`config.mk`:
```
export PLATFORM = ihp-sg13g2
export DESIGN_NAME = timer_ctrl_flat
export DESIGN_NICKNAME = d
export VERILOG_FILES = /design/src/rtl/timer_ctrl_pkg.sv /design/src/rtl/timer_ctrl_if.sv /design/src/rtl/timer_ctrl_edge_detect.sv /design/src/rtl/timer_ctrl.sv /design/src/flat_wrapper.sv
export SDC_FILE = /design/constraint.sdc
export NUM_CORES = 1
export LEC_CHECK = 0
export BUFFER_PORTS_ARGS = -buffer_cell sg13g2_buf_2
export CELL_PAD_IN_SITES_DETAIL_PLACEMENT = 0
export CELL_PAD_IN_SITES_GLOBAL_PLACEMENT = 1
export CORE_AREA = 18 18 81 84
export CTS_BUF_LIST = sg13g2_buf_16
export CTS_CLUSTER_SIZE = 5
export DETAILED_ROUTE_END_ITERATION = 6
export DIE_AREA = 0 0 99 102
export GPL_ROUTABILITY_DRIVEN = 1
export HOLD_SLACK_MARGIN = 0.06
export PLACE_DENSITY_LB_ADDON = 0.05
export RECOVER_POWER = 100
export SLEW_MARGIN = 40
export SYNTH_ARGS = -nofsm -noshare
export SYNTH_HDL_FRONTEND = slang
export SYNTH_HIERARCHICAL = 1
export SYNTH_SLANG_ARGS = --single-unit
```
`constraint.sdc`:
```
create_clock -name clk -period 1.05 [get_ports clk]
set_clock_uncertainty 0.15 [all_clocks]
set_input_delay 0.1575 -clock clk [delete_from_list [all_inputs] [get_ports clk]]
set_output_delay 0.1575 -clock clk [all_outputs]
set_load 0.02 [all_outputs]
```
`src/rtl/timer_ctrl_pkg.sv`:
```
`default_nettype none
// ============================================================================
// Module   : timer_ctrl_pkg
// Brief    : State encoding and defaults shared by the run-control sequencer.
// Revision : 1.0
// ============================================================================
package timer_ctrl_pkg;

    typedef enum logic [1:0] {
        ST_IDLE  = 2'b00,
        ST_RUN   = 2'b01,
        ST_PAUSE = 2'b10,
        ST_DONE  = 2'b11
    } state_t;

    localparam int DEF_ALARM_TICKS = 3;

endpackage
`default_nettype wire

```
`src/rtl/timer_ctrl_if.sv`:
```
`default_nettype none
// ============================================================================
// Module   : timer_ctrl_if
// Brief    : Button/strobe inputs and timer control outputs of timer_ctrl.
// Revision : 1.0
// ============================================================================
interface timer_ctrl_if;
    import timer_ctrl_pkg::*;

    logic   btn_start;
    logic   btn_pause;
    logic   btn_clear;
    logic   tick;
    logic   time_up;
    logic   timer_en;
    logic   timer_clr;
    logic   alarm;
    state_t state;
    logic   done;

    // master: board/debounce side and timer datapath; slave: the sequencer
    modport master (
        output btn_start, btn_pause, btn_clear, tick, time_up,
        input  timer_en, timer_clr, alarm, state, done
    );

    modport slave (
        input  btn_start, btn_pause, btn_clear, tick, time_up,
        output timer_en, timer_clr, alarm, state, done
    );

endinterface
`default_nettype wire

```
`src/rtl/timer_ctrl_edge_detect.sv`:
```
`default_nettype none
// ============================================================================
// Module   : edge_detect
// Brief    : One-bit rising-edge detector; pulse is combinational from d.
// Revision : 1.0
// ============================================================================
module edge_detect (
    input  wire  clk,
    input  wire  rstn,
    input  wire  d,
    output logic pulse
);

    logic r_q;

    always_ff @(posedge clk or negedge rstn) begin
        if (!rstn) begin
            r_q <= 1'b0;
        end else begin
            r_q <= d;
        end
    end

    assign pulse = d & ~r_q;

endmodule
`default_nettype wire

```
`src/rtl/timer_ctrl.sv`:
```
`default_nettype none
// ============================================================================
// Module   : timer_ctrl
// Brief    : Run-control FSM turning button events into timer enable/clear.
// Revision : 1.0
// ============================================================================
module timer_ctrl
    import timer_ctrl_pkg::*;
#(
    parameter int ALARM_TICKS = DEF_ALARM_TICKS,
    parameter int AW          = $clog2(ALARM_TICKS + 1)
) (
    input  wire          clk,
    input  wire          rstn,
    timer_ctrl_if.slave  bus
);

    localparam logic [AW-1:0] c_alarm_max = AW'(ALARM_TICKS);

    logic          w_ev_start;
    logic          w_ev_pause;
    logic          w_ev_clear;
    state_t        r_state;
    state_t        w_next_state;
    logic [AW-1:0] r_cnt;
    logic [AW-1:0] w_next_cnt;
    logic          w_next_clr;
    logic          r_timer_en;
    logic          r_timer_clr;
    logic          r_alarm;
    logic          r_done;

    edge_detect u_ed_start (.clk(clk), .rstn(rstn), .d(bus.btn_start), .pulse(w_ev_start));
    edge_detect u_ed_pause (.clk(clk), .rstn(rstn), .d(bus.btn_pause), .pulse(w_ev_pause));
    edge_detect u_ed_clear (.clk(clk), .rstn(rstn), .d(bus.btn_clear), .pulse(w_ev_clear));

    // Priority: clear > time_up > start > pause
    always_comb begin
        w_next_state = r_state;
        w_next_cnt   = r_cnt;
        w_next_clr   = 1'b0;
        if (w_ev_clear) begin
            w_next_state = ST_IDLE;
            w_next_clr   = 1'b1;
            w_next_cnt   = '0;
        end else begin
            case (r_state)
                ST_IDLE: begin
                    if (w_ev_start) begin
                        w_next_state = ST_RUN;
                        w_next_clr   = 1'b1;
                    end
                end
                ST_RUN: begin
                    if (bus.time_up) begin
                        w_next_state = ST_DONE;
                        w_next_cnt   = '0;
                    end else if (w_ev_pause) begin
                        w_next_state = ST_PAUSE;
                    end
                end
                ST_PAUSE: begin
                    if (w_ev_start || w_ev_pause) begin
                        w_next_state = ST_RUN;
                    end
                end
                ST_DONE: begin
                    if (w_ev_start) begin
                        w_next_state = ST_RUN;
                        w_next_clr   = 1'b1;
                        w_next_cnt   = '0;
                    end else if (bus.tick && (r_cnt != c_alarm_max)) begin
                        w_next_cnt = r_cnt + AW'(1);
                    end
                end
                default: begin
                    w_next_state = ST_IDLE;
                end
            endcase
        end
    end

    always_ff @(posedge clk or negedge rstn) begin
        if (!rstn) begin
            r_state     <= ST_IDLE;
            r_cnt       <= '0;
            r_timer_en  <= 1'b0;
            r_timer_clr <= 1'b0;
            r_alarm     <= 1'b0;
            r_done      <= 1'b0;
        end else begin
            r_state     <= w_next_state;
            r_cnt       <= w_next_cnt;
            r_timer_clr <= w_next_clr;
            r_timer_en  <= (w_next_state == ST_RUN);
            r_done      <= (w_next_state == ST_DONE);
            r_alarm     <= (w_next_state == ST_DONE) && (w_next_cnt < c_alarm_max);
        end
    end

    assign bus.state     = r_state;
    assign bus.timer_en  = r_timer_en;
    assign bus.timer_clr = r_timer_clr;
    assign bus.alarm     = r_alarm;
    assign bus.done      = r_done;

endmodule
`default_nettype wire

```
`src/flat_wrapper.sv`:
```
// flat-port wrapper written by rule: the top's interface ports become plain ports
module timer_ctrl_flat import timer_ctrl_pkg::*;
#(
    parameter int ALARM_TICKS = DEF_ALARM_TICKS,
    parameter int AW          = $clog2(ALARM_TICKS + 1)
)
  (clk, rstn, bus_btn_start, bus_btn_pause, bus_btn_clear, bus_tick, bus_time_up, bus_timer_en, bus_timer_clr, bus_alarm, bus_state, bus_done);
  timer_ctrl_if bus_i ();
  input  wire clk;
  input  wire rstn;
  input wire logic [$bits(bus_i.btn_start)-1:0] bus_btn_start;
  input wire logic [$bits(bus_i.btn_pause)-1:0] bus_btn_pause;
  input wire logic [$bits(bus_i.btn_clear)-1:0] bus_btn_clear;
  input wire logic [$bits(bus_i.tick)-1:0] bus_tick;
  input wire logic [$bits(bus_i.time_up)-1:0] bus_time_up;
  output wire logic [$bits(bus_i.timer_en)-1:0] bus_timer_en;
  output wire logic [$bits(bus_i.timer_clr)-1:0] bus_timer_clr;
  output wire logic [$bits(bus_i.alarm)-1:0] bus_alarm;
  output wire logic [$bits(bus_i.state)-1:0] bus_state;
  output wire logic [$bits(bus_i.done)-1:0] bus_done;
  assign bus_i.btn_start = bus_btn_start;
  assign bus_i.btn_pause = bus_btn_pause;
  assign bus_i.btn_clear = bus_btn_clear;
  assign bus_i.tick = bus_tick;
  assign bus_i.time_up = bus_time_up;
  assign bus_timer_en = bus_i.timer_en;
  assign bus_timer_clr = bus_i.timer_clr;
  assign bus_alarm = bus_i.alarm;
  assign bus_state = bus_i.state;
  assign bus_done = bus_i.done;
  timer_ctrl #(.ALARM_TICKS(ALARM_TICKS), .AW(AW)) u_core (.clk(clk), .rstn(rstn), .bus(bus_i));
endmodule
```
## Yosys cells after proc, flatten, opt, wreduce, memory -nomap -nowiden

Cells that the tools add are included.

| cells by class | value |
|---|---|
| add/subtract/negate cells | 1 |
| order comparisons | 1 |
| equality and inequality tests | 6 |
| muxes and demuxes | 14 |
| bitwise gates (word level) | 6 |
| reduce and logical (&&, ||, !) cells | 5 |

Operators by type and width:

| operator | count |
|---|---|
| $mux 2 | 9 |
| $eq 2x2->1 const B | 3 |
| $pmux 2 s3 | 1 |
| $eq 2x1->1 const B | 2 |
| $pmux 2 s2 | 1 |
| $and 1x1->1 | 3 |
| $mux 1 | 3 |
| $not 1->1 | 3 |
| $add 2x1->2 const B | 1 |
| $logic_and 1x1->1 | 2 |
| $logic_not 2->1 | 1 |
| $lt 2x2->1 const B | 1 |
| $ne 2x2->1 const B | 1 |
| $reduce_or 2->1 | 1 |
| $logic_or 1x1->1 | 1 |

| word-level totals | value |
|---|---|
| bits in registers | 11 |
| input port bits | 7 |
| word-level logic and storage cells | 42 |

## Longest topological paths before layout

Gate-level depths: netlist of the first run.

| depth | value |
|---|---|
| depth after elaboration | 8 |
| depth in mapped cells | 5 |
| gate-level depth less buffers | 5 |

## Modules after synthesis

The synthesis of the first run kept the hierarchy.

Modules (own cells, without submodules):

| module | times used | cells each | area an instance (um^2) | seq. area each (um^2) |
|---|---|---|---|---|
| timer_ctrl | 1 | 42 | 709.4 | 391.9 |
| edge_detect | 3 | 2 | 61.7 | 49.0 |

## Least setup slack after synthesis of the first run

Ideal clock, no wire load.

| timing path | value |
|---|---|
| path type | register -> register |
| from | register u_core.r_state[1] (netlist: u_core/bus.state[1]) |
| to | register u_core.r_alarm (netlist: u_core/bus.alarm) |
| setup time | 0.128 ns |
| arrival time | 0.773 ns |
| data required time | 0.772 ns |
| path slack | -0.001 ns |
| stages on the path, launching flop included | 5 |
| buffers on the path | 0 |
| clock period less this slack | 1.051 ns |
| cell sequence | dfrbpq_1 > nor2b_2 > nand3_1 > a221oi_1 > a21oi_1 |

RTL lines:

| element | line | text |
|---|---|---|
| from (decl) | timer_ctrl.sv:23 | `state_t r_state;` |
| from (signal assigned) | timer_ctrl.sv:92 | `r_state <= w_next_state;` |
| $eq 2x2->1 / $eq 2x1->1 (equally long branches) | timer_ctrl.sv:47 | `case (r_state)` |
| $pmux 2 s2 * | timer_ctrl.sv:47 |  |
| $mux 2 * | timer_ctrl.sv:42 | `if (w_ev_clear) begin` |
| net u_core.w_next_cnt[0] | timer_ctrl.sv:26 | `logic [AW-1:0] w_next_cnt;` |
| $lt 2x2->1 * | timer_ctrl.sv:97 | `r_alarm <= (w_next_state == ST_DONE) && (w_next_cnt < c_alarm_max);` |
| $logic_and 1x1->1 * | timer_ctrl.sv:97 |  |
| to (signal assigned) | timer_ctrl.sv:97 |  |
| to (decl) | timer_ctrl.sv:30 | `logic r_alarm;` |

Mark *: on every way through the listed nets, which the timed path passes. The rest lies on a longest branch.

## Final worst setup path of the first run

Same ends and word-level chain as after synthesis.

==> impl_metrics.toml, run 1 <==
[global_route]
grt_pass1_wl_mm = 2.68
grt_pass1_vias = 425
grtUsageTotal = 0.0248
grt_antenna_before_repair = 0
grt_max_degree = 9
grt_remaining_overflow = 0

[detailed_routing]
dr_total_vias = 396
wl_metal3_um = 728
drc = 0
avgViaCountPerCell = 5.42
wl_metal4_um = 0
wl_per_cell_um = 22.4
first_iter_violations = 9
drt-metal2-wl_um = 909
finalWirelength_mm = 1.64
antenna_left = 0
drt_pre_antenna_iters = 3

[synth]
synth_area_um2 = 894
synth.largest_area_cell = "dfrbpq_1"
syn_avg_cell_area_um2 = 18.6
yosysWarnings = 7
synth_cell_types = 14
synth_area_leaders = "dfrbpq_1 (60%), nor2b_2 (5.7%), a21oi_1 (5.1%)"
postSynthNetCount = 55
ys_seq_area_frac = 0.602
ys_ff_latch = 11
synth_cells = 48
synth_top_area_frac = 0.602

[pwr]
vdd_drop_max_v = 0.00321
p_leak_nw = 179
report.power.total_mw = 1.34
powerDensity_mw_per_mm2 = 1100

[die]
core_mm2 = 0.00401
dieArea_mm2 = 0.0101
rows = 17
top_level_ports = 13
die_h_um = 102
die_w_um = 99
n_tap_cell = 0
start_util = 0.223

[finish]
filler_cell_count = 286
drive_above_1_share = 0.164
nNetsFinal = 81
diodes = 0
multi_input_area_um2 = 319
fin_util = 0.304
stdcell_area_mm2 = 0.00122
seq_area_um2 = 541
synthToLayoutAreaGrowth_pct = 36.1

[placement]
placed_cell_area_mm2 = 0.00103
dp_slack_ps = -2.59
portBuffers = 12
place.gp.congestion = 0.452
place_hpwl_mm = 1.31

[clock_tree]
ctsHtreeMaxLevel = 1
cts.root.buffer_cell = "buf_16"
clockBufferDepth = 2
clk_pin_slew_ps = 20
cts_buffers = 3
insertion_delay_ps = 120
cts_sinks = 11
cts_tree = "built"

[min_path]
hold_class = "primary input to asynchronous set/reset pin"

[setup_path]
cpMaxStageDelayCell = "dfrbpq_2"
reg2reg_depth = 4
cp_cell_sequence = "nor2b_2 > nand3_1 > a221oi_1 > a21oi_1"
required_ps = 890
max_stage_delay_ps = 200
crit_fanout = 4
critPathBufInv = 0
start_kind = "flop"
rrSetupSlack_ps = 70
cpLargestDelayFamily = "compound AO/OA/AOI/OAI gates"
crit_arrival_ps = 820
critical_path_class = "flop to flop"
reg2reg_from = "u_core/bus.state[1]$_DFF_PN0_"
r2r_end = "u_core/bus.alarm$_DFF_PN0_"
critPathCaptureType = "flop"

[sta]
maxSlewHeadroom = 0.907
drv_fanout = 0
period_share = 0.934
finalSetupViolCount = 0
hold_violations = 0
slew_viol_final = 0
min_period_ps = 981
rsz0062_at_grt = "false"
fin_ws_ps = 69.2
worstMarginPinSlew_ps = 233
whs_ps = 116
max_freq_mhz = 1020

[flow_run]
cap_violations = 0

[outcome]
status = "finished, final reports clean"
cell families after synthesis:
logic type | synth area share
flip-flops | 0.602
XOR/XNOR | 0.0162
buffers and inverters | 0.0406
AND/OR/NAND/NOR | 0.183
AO/OA/AOI/OAI | 0.158
flip-flops by register name, indices dropped and copies added, names as in the netlist:
register               flops
u_core/r_cnt               2
u_core/bus.alarm           1
u_core/u_ed_pause/r_q      1
u_core/u_ed_clear/r_q      1
u_core/u_ed_start/r_q      1
u_core/bus.timer_clr       1
u_core/bus.state           2
u_core/bus.done            1
u_core/bus.timer_en        1
area by class of cell:
| cell class | instances | area share |
|---|---|---|
| Inverter | 4 | 0.0179 |
| Sequential cell | 11 | 0.444 |
| Clock inverter | 1 | 0.00447 |
| Clock buffer | 3 | 0.112 |
| Timing Repair Buffer | 22 | 0.159 |
| Multi-Input combinational cell | 32 | 0.262 |
report_power, final:
part	internal, mW	switching [mW]	total, mW
clock	0.418	0.122	0.541
sequential	0.622	0.0147	0.637
combinational	0.0702	0.0891	0.159
total	1.11	0.226	1.34
worst max-delay path by stage:
| stage | from | endpoint | depth (start not counted) |
|---|---|---|---|
| after detailed placement | bus_btn_start | u_core/bus.alarm$_DFF_PN0_ | 6 |
| after floorplan | u_core/bus.state[1]$_DFF_PN0_ | u_core/bus.alarm$_DFF_PN0_ | 4 |
| final | u_core/bus.state[1]$_DFF_PN0_ | u_core/bus.alarm$_DFF_PN0_ | 4 |
| after global placement | bus_btn_start | u_core/bus.alarm$_DFF_PN0_ | 6 |
| after CTS | u_core/bus.state[1]$_DFF_PN0_ | u_core/bus.alarm$_DFF_PN0_ | 4 |
| after global routing | u_core/bus.state[1]$_DFF_PN0_ | u_core/bus.alarm$_DFF_PN0_ | 4 |
synthesized netlist by cell type (all sizes together):
cell    number
nor2         5
nand3        2
nand2b       3
nand2        3
o21ai        3
nor2b        4
inv          4
a21oi        5
buf          1
and2         1
dfrbpq      11
xnor2        1
a21o         2
a221oi       3
through the flow:
stage / std cells / TNS, ps
finish: 73 / 0
global route: 73 / 0
CTS: 71 / 0
detailed placement: 64 / -2.59
global placement: 64 / -31.8
floorplan: 48 / 0
cell usage in the layout (no fill, tap or decap), drive strengths merged:
| cell type | n |
|---|---|
| inv | 5 |
| a21o | 2 |
| a221oi | 3 |
| nand2b | 3 |
| nor2 | 5 |
| buf | 22 |
| a21oi | 5 |
| o21ai | 3 |
| nor2b | 4 |
| and2 | 1 |
| nand3 | 2 |
| dlygate4sd3 | 3 |
| nand2 | 3 |
| dfrbpq | 11 |
| xnor2 | 1 |
timing repair:
action / CTS / global route
resized for setup: 0 / 2
hold buffers: 3 / 0
endpoints found under the hold margin: 3 / 0
endpoints found under the setup margin: 0 / 1
setup buffers: 0 / 2
metal layers:
metal,share of wire,track usage,vias to the layer above
Metal5,0,0,-
Metal4,0,0,0
Metal3,0.44,0.0390,0
Metal2,0.56,0.0625,172
Metal1,-,-,224
Note: power is estimated with default switching activity, not from simulation.
==> run 2: changes to the inputs <==
--- a/config.mk
+++ b/config.mk
@@ -9,7 +9,7 @@
 export CELL_PAD_IN_SITES_DETAIL_PLACEMENT = 0
 export CELL_PAD_IN_SITES_GLOBAL_PLACEMENT = 1
 export CORE_AREA = 18 18 81 84
-export CTS_BUF_LIST = sg13g2_buf_16
+export CTS_BUF_LIST = sg13g2_buf_8
 export CTS_CLUSTER_SIZE = 5
 export DETAILED_ROUTE_END_ITERATION = 6
 export DIE_AREA = 0 0 99 102
==> run 2 against run 1 <==
Effect of this change:
- clock power fell by 42%
- global-route usage barely moved
- cell area fell by 5.4%
- total power fell by 17%
- die area did not move
- hold slack got worse by 5.1 ps
- count of clock-buffer cells in the layout did not move
- highest routed layer unchanged
==> impl_metrics.toml, run 2 (synthesis results as in run 1) <==
[detailed_routing]
drc = 0
first_iter_violations = 7
dr_total_vias = 395
avgViaCountPerCell = 5.41
antenna_left = 0
drt_pre_antenna_iters = 3
finalWirelength_mm = 1.64
wl_per_cell_um = 22.5

[clock_tree]
cts_sinks = 11
clockBufferDepth = 2
cts_tree = "built"
insertion_delay_ps = 120
cts.root.buffer_cell = "buf_8"
ctsHtreeMaxLevel = 1
cts_buffers = 3
clk_pin_slew_ps = 30

[finish]
layout_commonest_cell = "buf_1"
multi_input_area_um2 = 319
diodes = 0
mostFrequentLayoutCells = "buf_1 (15), dfrbpq_1 (10), inv_1 (5), nor2_1 (5), a21oi_1 (5)"
filler_cell_count = 288
stdcell_area_mm2 = 0.00115
fin_util = 0.287
seq_area_um2 = 541
instances_no_fill = 73
synthToLayoutAreaGrowth_pct = 28.8
drive_above_1_share = 0.164
nNetsFinal = 81

[setup_path]
critPathCaptureType = "flop"
start_kind = "flop"
critical_path_class = "flop to flop"
crit_fanout = 4
crit_arrival_ps = 830
required_ps = 900

[die]
die_w_um = 99
core_mm2 = 0.00401
die_h_um = 102
dieArea_mm2 = 0.0101
top_level_ports = 13
n_tap_cell = 0
start_util = 0.223
rows = 17

[global_route]
grt_max_degree = 9
grt_pass1_vias = 424
grt_remaining_overflow = 0
grt_antenna_before_repair = 0
use_metal2 = 0.0625
grtUsageTotal = 0.0251
grt_pass1_wl_mm = 2.69
metal4_usage = 0
use_metal3 = 0.0401
busiest_layer = "Metal2"

[pwr]
seqPwrFrac = 0.574
combinationalPowerShare = 0.144
switchingPower_mw = 0.204
intPower_mw = 0.905
powerDensity_mw_per_mm2 = 963
vdd_drop_max_v = 0.00320
report.power.total_mw = 1.11
clock_power_share = 0.283
p_leak_nw = 181
swShare = 0.184

[sta]
maxSlewHeadroom = 0.906
min_period_ps = 984
drv_fanout = 0
period_share = 0.937
worstMarginPinSlew_ps = 236
rsz0062_at_grt = "false"
slew_viol_final = 0
max_freq_mhz = 1020
finalSetupViolCount = 0
hold_violations = 0

[outcome]
status = "finished, final reports clean"

[min_path]
hold_class = "primary input to asynchronous set/reset pin"

[placement]
place_hpwl_mm = 1.31
place.gp.congestion = 0.452
portBuffers = 12
dpl.cell_count = 64
placed_cell_area_mm2 = 0.00103

[flow_run]
cap_violations = 0
-- run 2: final timing paths --
| kind | from | endpoint | slack [ps] | depth (start not counted) |
|---|---|---|---|---|
| worst max-delay path | u_core/bus.state[1]$_DFF_PN0_ | u_core/bus.alarm$_DFF_PN0_ | 70 | 4 |
| worst min-delay path | rstn | u_core/u_ed_clear/r_q$_DFF_PN0_ | 110 | 1 |
| worst max register to register | u_core/bus.state[1]$_DFF_PN0_ | u_core/bus.alarm$_DFF_PN0_ | 70 | 4 |
| worst min register to register | u_core/r_cnt[0]$_DFF_PN0_ | u_core/r_cnt[0]$_DFF_PN0_ | 200 | 2 |
| max in group asynchronous | rstn | u_core/bus.done$_DFF_PN0_ | 330 | 2 |
| min in group clk | bus_tick | u_core/r_cnt[0]$_DFF_PN0_ | 120 | 3 |
-- run 2: repair_timing --
item	4_1_cts	5_1_grt
hold buffers	3	0
hold endpoints to repair	3	0
setup buffers	0	2
setup endpoints to repair	0	1
gates resized for setup	0	2
-- run 2: area by class of cell --
cell class | count | share of cell area
timing repair buffer | 22 | 0.169
clock inverter | 1 | 0.00472
multi-input combinational | 32 | 0.277
sequential | 11 | 0.469
clock buffer | 3 | 0.0614
inverter | 4 | 0.0189
-- run 2: critical path, stage by stage (launching register included) --
cell and delay (ps):
dfrbpq_2 200, nor2b_2 130, nand3_1 90, a221oi_1 180, a21oi_1 110
-- run 2: per-layer routing --
metal	vias to the layer above	wire, µm
Metal5	-	0
Metal1	223	-
Metal3	0	729
Metal2	172	915
Metal4	0	0
-- run 2: power by group through the flow --
stage               combinational, mW  sequential [mW]  clock [mW]
floorplan                      0.0772            0.661           0
global placement                0.164            0.643           0
detailed placement              0.159            0.643           0
CTS                             0.166            0.638       0.319
global route                    0.180            0.639       0.337
finish                          0.159            0.636       0.314
-- run 2: through the flow --
step | hold WS [ps] | worst slack (ps) | TNS (ps)
2_1_floorplan | 39.7 | 69.0 | 0
3_3_place_gp | 104 | -31.8 | -31.8
3_5_place_dp | 105 | -2.59 | -2.59
4_1_cts | 72.8 | 25.8 | 0
5_1_grt | 120 | 8.34 | 0
6_report | 110 | 66.4 | 0
==> run 3: changes to the inputs <==
--- a/config.mk
+++ b/config.mk
@@ -5,6 +5,7 @@
 export SDC_FILE = /design/constraint.sdc
 export NUM_CORES = 1
 export LEC_CHECK = 0
+export ABC_AREA = 1
 export BUFFER_PORTS_ARGS = -buffer_cell sg13g2_buf_2
 export CELL_PAD_IN_SITES_DETAIL_PLACEMENT = 0
 export CELL_PAD_IN_SITES_GLOBAL_PLACEMENT = 1
==> run 3 against run 2 <==
Effect of this change:
- routed wire length decreased by 1.0%
- hold slack improved by 22 ps
- via count increased by 6.6%
- area after synthesis increased by 6.9%
- cell count increased by 12%
- critical endpoint unchanged
- highest routed layer unchanged
==> impl_metrics.toml, run 3 <==
[outcome]
status = "finished, final reports clean"

[detailed_routing]
antenna_left = 0
drc = 0
drt_pre_antenna_iters = 2
first_iter_violations = 14
dr_total_vias = 421
wl_per_cell_um = 19.8
avgViaCountPerCell = 5.13
finalWirelength_mm = 1.63

[finish]
stdcell_area_mm2 = 0.00119
mostFrequentLayoutCells = "buf_1 (13), nand2_1 (11), dfrbpq_1 (9)"
filler_cell_count = 293
synthToLayoutAreaGrowth_pct = 24.7
diodes = 0
drive_above_1_share = 0.268
nNetsFinal = 90
layout_commonest_cell = "buf_1"

[setup_path]
rrSetupSlack_ps = 120
cp_cell_sequence = "nor2_2 > inv_1 > nor2b_2 > nand2_1 > nand2b_1 > nor2b_2 > a21oi_2"
start_kind = "flop"
crit_fanout = 3
cpMaxStageDelayCell = "dfrbpq_1"
reg2reg_from = "u_core/u_ed_start/r_q$_DFF_PN0_"
r2r_end = "u_core/bus.alarm$_DFF_PN0_"
crit_path_frequent_cell = "nor2b_2"
reg2reg_depth = 7
cpLargestDelayFamily = "simple AND/OR/NAND/NOR gates"
max_stage_delay_ps = 180
crit_arrival_ps = 790
critPathBufInv = 1
critPathCaptureType = "flop"
critical_path_class = "flop to flop"
required_ps = 910

[clock_tree]
clk_pin_slew_ps = 30
cts_sinks = 11
cts_setup_buffers = 0
cts.root.buffer_cell = "buf_8"
insertion_delay_ps = 130
ctsHtreeMaxLevel = 1
cts_tree = "built"
cts_buffers = 3
clockBufferDepth = 2

[global_route]
grt_pass1_wl_mm = 2.66
grt_pass1_vias = 445
grt_max_degree = 8
grt_antenna_before_repair = 0
grtUsageTotal = 0.0254
grt_remaining_overflow = 0

[min_path]
holdPathEnd = "u_core/bus.state[0]$_DFF_PN0_"
hp-start = "bus_btn_clear"
hold_class = "primary input to flop"
whs_path_depth = 4

[placement]
placed_cell_area_mm2 = 0.00109
portBuffers = 12
place.gp.congestion = 0.455
place_hpwl_mm = 1.29

[sta]
drv_fanout = 0
finalSetupViolCount = 0
worstMarginPinSlew_ps = 181
min_period_ps = 929
maxSlewHeadroom = 0.928
rsz0062_at_grt = "false"
setup_tns_ps = 0
slew_viol_final = 0
max_freq_mhz = 1080
hold_violations = 0
period_share = 0.885

[synth]
synth_simple_gate_area_share = 0.292
syn_avg_cell_area_um2 = 15.9
synth_area_um2 = 956
synth_top_flop_cell = "dfrbpq_1"
synth_xor_area_frac = 0
postSynthNetCount = 67
synth_area_leaders = "dfrbpq_1 (56%), nand2_1 (8.3%), nor2_2 (6.8%)"
synth_cells = 60
yosysWarnings = 7
synth_comb_area_leader = "simple AND/OR/NAND/NOR gates"
synth_cell_types = 15
synth.largest_area_cell = "dfrbpq_1"
yosys-top-cells-count = "dfrbpq_1 (11), nand2_1 (11), inv_1 (6), nor2_1 (6), nor2_2 (6)"
synth_compound_area_frac = 0.0683
synth_top_area_frac = 0.564
ys_ff_latch = 11
ys_seq_area_frac = 0.564
muxShareOfSynthArea = 0

[die]
core_mm2 = 0.00401
top_level_ports = 13
n_tap_cell = 0
rows = 17
start_util = 0.238
die_w_um = 99
dieArea_mm2 = 0.0101
die_h_um = 102

[pwr]
swShare = 0.253
p_leak_nw = 178
combinationalPowerShare = 0.225
seqPwrFrac = 0.540
powerDensity_mw_per_mm2 = 1160
intPower_mw = 1.04
clock_power_share = 0.234
vdd_drop_max_v = 0.00579
switchingPower_mw = 0.351

[flow_run]
cap_violations = 0
[run 3: cell count changes after synthesis, moves of 3 or more]
cell      delta
a221oi_1     -3
nor2_2       +6
nand2_1      +8
inv_2        +4
[run 3: layout make-up]
class / instances / area [µm²] / area share
Sequential cell: 11 / 543 / 0.455
Multi-Input combinational cell: 38 / 339 / 0.285
Clock buffer: 3 / 70.8 / 0.0594
Clock inverter: 1 / 5.44 / 0.00457
Inverter: 11 / 72.6 / 0.0609
Timing Repair Buffer: 18 / 161 / 0.135
[run 3: routing by layer]
layer,global-route usage,up-vias,wire (µm)
Metal2,0.0719,186,937
Metal3,0.0338,0,689
Metal1,-,235,-
Metal5,0,-,0
Metal4,0,0,0
[run 3: through the flow]
stage / hold WS (ps) / utilization / total power [mW] / std cells / setup slack (ps)
after global routing: 170 / 0.297 / 1.47 / 82 / 10.2
after CTS: 103 / 0.303 / 1.42 / 82 / 64.1
after detailed placement: 110 / 0.271 / 1.08 / 75 / 43.9
after global placement: 110 / 0.271 / 1.09 / 75 / 17.7
final: 133 / 0.297 / 1.39 / 82 / 121
after floorplan: 39.7 / - / 0.960 / 60 / 92.5
[run 3: kinds of logic after synthesis]
group / after synthesis
buf+inv: 11
flops: 11
compound gates: 6
simple gates: 32
[run 3: worst max path at each step]
stage                                          startpoint                    endpoint  slack (ps)  cells past startpoint
after floorplan             u_core/bus.state[1]$_DFF_PN0_  u_core/bus.alarm$_DFF_PN0_          90                      6
after global placement                      bus_btn_start  u_core/bus.alarm$_DFF_PN0_          20                     10
after detailed placement                    bus_btn_start  u_core/bus.alarm$_DFF_PN0_          40                     10
after CTS                   u_core/bus.state[0]$_DFF_PN0_  u_core/bus.alarm$_DFF_PN0_          60                      7
after global routing      u_core/u_ed_start/r_q$_DFF_PN0_  u_core/bus.alarm$_DFF_PN0_          10                      8
final                     u_core/u_ed_start/r_q$_DFF_PN0_  u_core/bus.alarm$_DFF_PN0_         120                      7
[run 3: what timing repair did]
item	CTS	global route
setup endpoints to repair	0	3
gates resized for setup	0	2
hold buffers	3	0
endpoints found under the hold margin	3	0
[run 3: power by group through the flow]
stage | logic [mW] | registers, mW | clock network [mW]
after CTS | 0.345 | 0.745 | 0.329
after global routing | 0.361 | 0.761 | 0.349
after detailed placement | 0.336 | 0.748 | 0
after global placement | 0.347 | 0.747 | 0
final | 0.313 | 0.749 | 0.325
after floorplan | 0.174 | 0.786 | 0
[run 3: worst register-to-register path: stages, from the launching register on]
cell and delay, ps:
dfrbpq_1 180, nor2_2 50, inv_1 50, nor2b_2 120, nand2_1 60, nand2b_1 50
nor2b_2 120, a21oi_2 50
